$ cat src/rtl/spi_ram_ctrl.sv
// Command decoder and byte-wide RAM behind an SPI slave: 10-bit frames carry a
// 2-bit opcode that sets write/read pointers, stores a byte, or returns a byte.
module spi_ram_ctrl #(
  parameter int MEM_DEPTH = 256,
  parameter int ADDR_SIZE = 8
) (
  input  logic       clk,
  input  logic       rst_n,
  input  logic [9:0] rx_data,
  input  logic       rx_valid,
  output logic [7:0] tx_data,
  output logic       tx_valid
);

  localparam logic [1:0] OP_WR_ADDR = 2'b00;
  localparam logic [1:0] OP_WR_DATA = 2'b01;
  localparam logic [1:0] OP_RD_ADDR = 2'b10;
  localparam logic [1:0] OP_RD_DATA = 2'b11;

  typedef enum logic {
    IDLE = 1'b0,
    RESP = 1'b1
  } state_t;

  logic [7:0]           mem [MEM_DEPTH];
  logic [ADDR_SIZE-1:0] wr_addr;
  logic [ADDR_SIZE-1:0] rd_addr;
  state_t               state;
  state_t               state_next;

  logic [1:0]           opcode;
  logic [7:0]           payload;
  logic                 cmd_wr_addr;
  logic                 cmd_wr_data;
  logic                 cmd_rd_addr;
  logic                 cmd_rd_data;

  assign opcode  = rx_data[9:8];
  assign payload = rx_data[7:0];

  // Opcodes are only meaningful when the frame is marked valid.
  always_comb begin
    cmd_wr_addr = 1'b0;
    cmd_wr_data = 1'b0;
    cmd_rd_addr = 1'b0;
    cmd_rd_data = 1'b0;
    if (rx_valid) begin
      case (opcode)
        OP_WR_ADDR: cmd_wr_addr = 1'b1;
        OP_WR_DATA: cmd_wr_data = 1'b1;
        OP_RD_ADDR: cmd_rd_addr = 1'b1;
        default:    cmd_rd_data = 1'b1;
      endcase
    end
  end

  always_ff @(posedge clk or negedge rst_n) begin
    if (!rst_n) begin
      state <= IDLE;
    end else begin
      state <= state_next;
    end
  end

  always_comb begin
    state_next = state;
    tx_valid   = 1'b0;
    case (state)
      IDLE: begin
        if (cmd_rd_data) begin
          state_next = RESP;
        end
      end
      RESP: begin
        tx_valid = 1'b1;
        if (rx_valid && !cmd_rd_data) begin
          state_next = IDLE;
        end
      end
      default: state_next = IDLE;
    endcase
  end

  // Pointers wrap naturally because they are exactly ADDR_SIZE bits wide.
  always_ff @(posedge clk or negedge rst_n) begin
    if (!rst_n) begin
      wr_addr <= '0;
    end else if (cmd_wr_addr) begin
      wr_addr <= payload[ADDR_SIZE-1:0];
    end else if (cmd_wr_data) begin
      wr_addr <= wr_addr + ADDR_SIZE'(1);
    end
  end

  always_ff @(posedge clk or negedge rst_n) begin
    if (!rst_n) begin
      rd_addr <= '0;
    end else if (cmd_rd_addr) begin
      rd_addr <= payload[ADDR_SIZE-1:0];
    end else if (cmd_rd_data) begin
      rd_addr <= rd_addr + ADDR_SIZE'(1);
    end
  end

  // Storage is never cleared; the rst_n gate keeps frames seen during reset out.
  always_ff @(posedge clk) begin
    if (rst_n && cmd_wr_data) begin
      mem[wr_addr] <= payload;
    end
  end

  always_ff @(posedge clk or negedge rst_n) begin
    if (!rst_n) begin
      tx_data <= 8'h00;
    end else if (cmd_rd_data) begin
      tx_data <= mem[rd_addr];
    end
  end

endmodule

$ cat config.mk
export PLATFORM = asap7
export DESIGN_NAME = spi_ram_ctrl
export DESIGN_NICKNAME = d
export VERILOG_FILES = /design/src/rtl/spi_ram_ctrl.sv
export SDC_FILE = /design/constraint.sdc
export NUM_CORES = 2
export LEC_CHECK = 0
export BUFFER_PORTS_ARGS = -buffer_cell BUFx4_ASAP7_75t_R
export CAP_MARGIN = 25
export CORE_UTILIZATION = 40
export CORNER = WC
export DETAILED_ROUTE_END_ITERATION = 7
export GPL_TIMING_DRIVEN = 0
export HOLD_SLACK_MARGIN = 10.0
export MAX_ROUTING_LAYER = M5
export REMOVE_ABC_BUFFERS = 1
export SETUP_SLACK_MARGIN = 40.0
export SLEW_MARGIN = 20
export SYNTH_ARGS = -nofsm -noshare
export SYNTH_HDL_FRONTEND = slang
export SYNTH_SLANG_ARGS = --single-unit
$ cat constraint.sdc
# times in ps, capacitances in fF
create_clock -name clk -period 1053 [get_ports clk]
set_clock_uncertainty 20 [all_clocks]
set_input_delay 105.3 -clock clk [delete_from_list [all_inputs] [get_ports clk]]
set_output_delay 105.3 -clock clk [all_outputs]
set_load 1 [all_outputs]
## After elaboration in Yosys (flattened, before gate mapping)

Memories as Yosys holds them, arrays and structs flattened. A register that Yosys moved wholly into a read port is not among the register bits.
Cells that the tools add are included.
Widths: inputs -> output; s select.

- Bits of input ports: 13
- Output and inout bits: 9
- Bits in writable memories: 2048
- Bits in registers: 17
- Memories: 1
- Logic and storage cells: 35

Memories:

| memory | depth | width | rd ports | clocked after memory_dff | wr ports | RTL line | text |
|---|---|---|---|---|---|---|---|
| mem | 256 | 8 | 1 | 1 | 1 | 25 | `logic [7:0] mem [MEM_DEPTH];` |

- Multiplexer cells: 18
- $add $sub $neg: 2
- Reduce and logical (&&, ||, !) cells: 8
- Bitwise gates (word level): 1
- Equality and inequality tests: 2

Operators by type and width:

| kind | number |
|---|---|
| $mux 8 | 4 |
| $add 8x1->8 const B | 2 |
| $mux 1 | 13 |
| $reduce_bool 2->1 | 2 |
| $reduce_or 3->1 | 1 |
| $eq 2x1->1 const B | 1 |
| $eq 2x2->1 const B | 1 |
| $logic_and 1x1->1 | 2 |
| $logic_not 1->1 | 2 |
| $logic_not 2->1 | 1 |
| $pmux 1 s2 | 1 |
| $not 1->1 | 1 |

## Longest topological paths before layout

- Depth after elaboration: 8
- Gate-level depth with buffers: 13
- Depth with buffers taken out: 8

## Least setup slack after synthesis

No wires, ideal clock.

- Kind: flip-flop to flip-flop
- Start: register rd_addr[1]
- End: register tx_data[0] (read register of mem)
- Arrival: 544.6 ps
- Path buffers: 4
- Cell stages (with the launch flop): 13
- Library setup time: 39.3 ps
- Slack: 449.1 ps
- Required time: 993.7 ps
- Clock period less this slack: 603.9 ps
- Cells stage by stage: DFFASRHQNx1 > BUFx6f > BUFx6f > BUFx4f > BUFx3 > AND2x2 > AO21x1 > AO222x2 > OA221x2 > OR3x1 > AND3x1 > OA31x2 > AOI211x1

RTL lines:

| what | RTL line | text |
|---|---|---|
| start, declared | 27 | `logic [ADDR_SIZE-1:0] rd_addr;` |
| start signal, assigned | 99 | `rd_addr <= payload[ADDR_SIZE-1:0];` |
| start signal, assigned | 101 | `rd_addr <= rd_addr + ADDR_SIZE'(1);` |
| end, declared | 11 | `output logic [7:0] tx_data,` |

==> flow_summary_export.csv <==
group,metric,value,unit
cts,ctsResizeCount,0,
cts,ctsHtreeMaxLevel,3,
critical_path,critPathRequiredTime,1146,ps
detailed_routing,post_drt_wl_per_cell,3.21,um
cts,cts_num_sinks,2073,
floorplanning,fp.dieW,60.2,um
cells_and_area,stdcell_count,10438,
detailed_routing,remaining_drc_errors,0,
cts,clock-root-buffer,"BUFx16f",
synthesis,yosysSeqAreaShare,0.448,
timing,period_share,0.951,
timing,min_period,1001,ps
run_status,status,"finished, final reports clean",
synthesis,synth_area,1350,um^2
grt,grt_start_max_net_pins,79,
critical_path,crit_arrival,1094,ps
run,cap_violations,0,
synthesis,synthFlopType,"DFFHQNx1",
place,dp_cells,10189,
timing,setup_violations,0,
cts,tritoncts,"done",
timing,fmax,999,MHz
timing,slew_headroom,0.262,
power,ir_worst_vdd,1920,uV
cts,clk_pin_slew,22,ps
grt,grt_pass1_vias,79261,
synthesis,syn_inst,10153,
detailed_routing,routed-wl-m3,16.3,mm
timing,hold_viol,0,
synthesis,synth-async-reset-ratio,0.0121,
detailed_routing,wirelength,33.5,mm
cts,cts-buffers-inserted,115,
detailed_routing,drtIter0Drc,2496,
power,p_per_area,3440,nW/um^2
floorplanning,initial_core_util,0.401,
detailed_routing,route.m4.wl,3.01,mm
synthesis,synth_comb_area_leader,"compound AO/OA/AOI/OAI gates",
timing,holdWs,38.4,ps
critical_path,worst_setup_path_start_kind,"flip-flop",
place,place_congestion,0.624,
worst_hold_path,hold_path.class,"primary input to flip-flop",
place,dp_hpwl,22.7,mm
synthesis,ys_ff_latch,2073,
synthesis,ys_types,41,
detailed_routing,num_vias,92027,
cells_and_area,n_antenna_cell,0,
power,power.total,4.95,mW
detailed_routing,drt-pass1-iter-count,5,
critical_path,path_class,"flip-flop to flip-flop",
grt,grt_util_all_layers,0.138,
cells_and_area,area_growth,6.49,%
synthesis,yosys_warnings,1,
grt,grt_pass1_wl,48.7,mm
power,cellLeakagePower,19100,nW
cts,worstSkewPairLatency,152,ps
detailed_routing,wl_m2,13.7,mm
synthesis,synth_compound_area_frac,0.284,
synthesis,syn_avg_cell_area,0.133,um^2
timing,worstMarginPinSlew,236,ps
detailed_routing,route.antenna.remaining_nets,0,
floorplanning,dieArea,3620,um^2
cells_and_area,drive_gt1_frac,0.164,
floorplanning,die_h,60.2,um
cells_and_area,finish.net_count,9705,
synthesis,synth_simple_gate_area_frac,0.203,
detailed_routing,via_per_inst,8.82,
floorplanning,fp-row-count,215,
cts,clk_path_buf_depth,3,
grt,grt_overflow,0,
timing,slew_viol_final,0,
timing,rsz0062_at_grt,"no",
synthesis,synth_xor_area_frac,0,
critical_path,critical_path.max_fanout,39,
floorplanning,coreArea,3370,um^2
place,io_buffers,21,
critical_path,critical_path.endpoint_type,"flip-flop",
floorplanning,pin_count,22,
synthesis,synth_adder_area_share,0,
[power breakdown]
part | switching (mW) | internal [mW] | total [mW]
clock | 0.661 | 1.09 | 1.75
sequential | 0.0573 | 1.98 | 2.05
combinational | 0.597 | 0.543 | 1.15
total | 1.32 | 3.62 | 4.95
[flip-flops by register name, summed over array words and instances, names as in the netlist]
name	count
mem	2048
rd_addr	8
tx_data	8
wr_addr	8
state	1
[per-stage QoR]
stage	utilization	setup WS (ps)	cell area (um^2)	setup TNS, ps
6_report	0.427	51.8	1440	0
3_3_place_gp	0.383	-7964	1290	-102010
2_1_floorplan	-	-4534	1270	-54484
5_1_grt	0.427	42.1	1440	0
4_1_cts	0.427	63.3	1440	0
3_5_place_dp	0.406	38.4	1370	0
[final timing paths]
kind,startpoint,end,slack (ps),depth (start not counted)
max,rd_addr[0],tx_data[7],52,17
max in group asynchronous,rst_n,tx_data[0],879,4
max reg2reg,rd_addr[0],tx_data[7],52,17
min reg2reg,state,state,65,1
min in group asynchronous,rst_n,state,77,4
min,rx_data[1],mem[70][1],38,3
[worst max-delay path, stage by stage, from the launching register on]
cell         delay [ps]
DFFASRHQNx1          92
BUFx6f               39
BUFx4f               38
INVx6                19
BUFx24               45
BUFx16f              50
AND2x2               68
BUFx6f               48
BUFx10               46
BUFx10               48
BUFx10               46
BUFx10               46
AO221x1              50
OA211x2              54
OR3x1                72
AO33x2               75
AOI221x1             25
OA211x2              43
[cell usage in the layout, fill, tap and decap left out, drive strengths merged, types with 15 or more instances in the layout]
cell,n
AND2,491
AND3,302
AND4,47
AO21,2826
AO22,73
AO221,373
AO222,23
AO31,30
AO32,123
AOI21,56
AOI211,16
BUF,698
DFFASRHQN,25
DFFHQN,2048
INV,94
NAND2,25
NOR2,2056
OA21,40
OA211,137
OA221,28
OA31,15
OAI21,17
OR2,85
OR3,57
OR4,32
TIEHI,25
[synthesized netlist by cell type, types with 25 or more instances]
library cell	n	area [um^2]
BUFx3	202	17.7
DFFASRHQNx1	25	9.48
AO21x1	2826	247
NOR2x1	2055	180
AND2x4	32	4.67
AOI21x1	56	6.53
DFFHQNx1	2048	597
AND4x1	47	4.80
OA211x2	137	16.0
AND2x2	459	40.2
OR4x1	32	3.27
OA21x2	40	4.08
AO32x1	123	14.3
BUFx2	911	66.4
AND3x1	301	26.3
NAND2x1	25	2.19
AO22x1	73	9.58
OA221x2	28	6.53
INVx1	59	2.58
OR2x2	85	7.44
AO221x1	373	54.4
AO31x2	30	7.00
OR3x1	57	4.99
[what timing repair did]
action / 4_1_cts / 5_1_grt
hold buffers: 31 / 0
setup endpoints to repair: 4 / 2
hold endpoints to repair: 407 / 0
setup buffers: 1 / 1
cloned: 0 / 0
[kinds of logic after synthesis]
kind of cell | count (synthesis)
buffers and inverters | 1181
other | 1
and+or+nand+nor | 3101
DFF | 2073
AOI/OAI and AO/OA | 3797
[layout make-up]
| cell class | instances | area [um^2] |
|---|---|---|
| clock inverter | 36 | 3.83 |
| fill | 14838 | 1930 |
| inverter | 61 | 2.97 |
| sequential | 2073 | 607 |
| multi-input combinational | 6898 | 659 |
| clock buffer | 180 | 64.5 |
| timing repair buffer | 518 | 84.3 |
| tie | 25 | 1.09 |
| tap | 647 | 18.9 |
[routing by layer]
layer | track usage | share of wire | up-vias
M1 | - | - | 34201
M2 | 0.270 | 0.41 | 52223
M3 | 0.219 | 0.49 | 5292
M4 | 0.0151 | 0.090 | 311
M5 | 0.0105 | 0.011 | 0
M6 | - | 0 | 0
M7 | - | 0 | -
No activity file was read; power rests on OpenSTA's default activity.
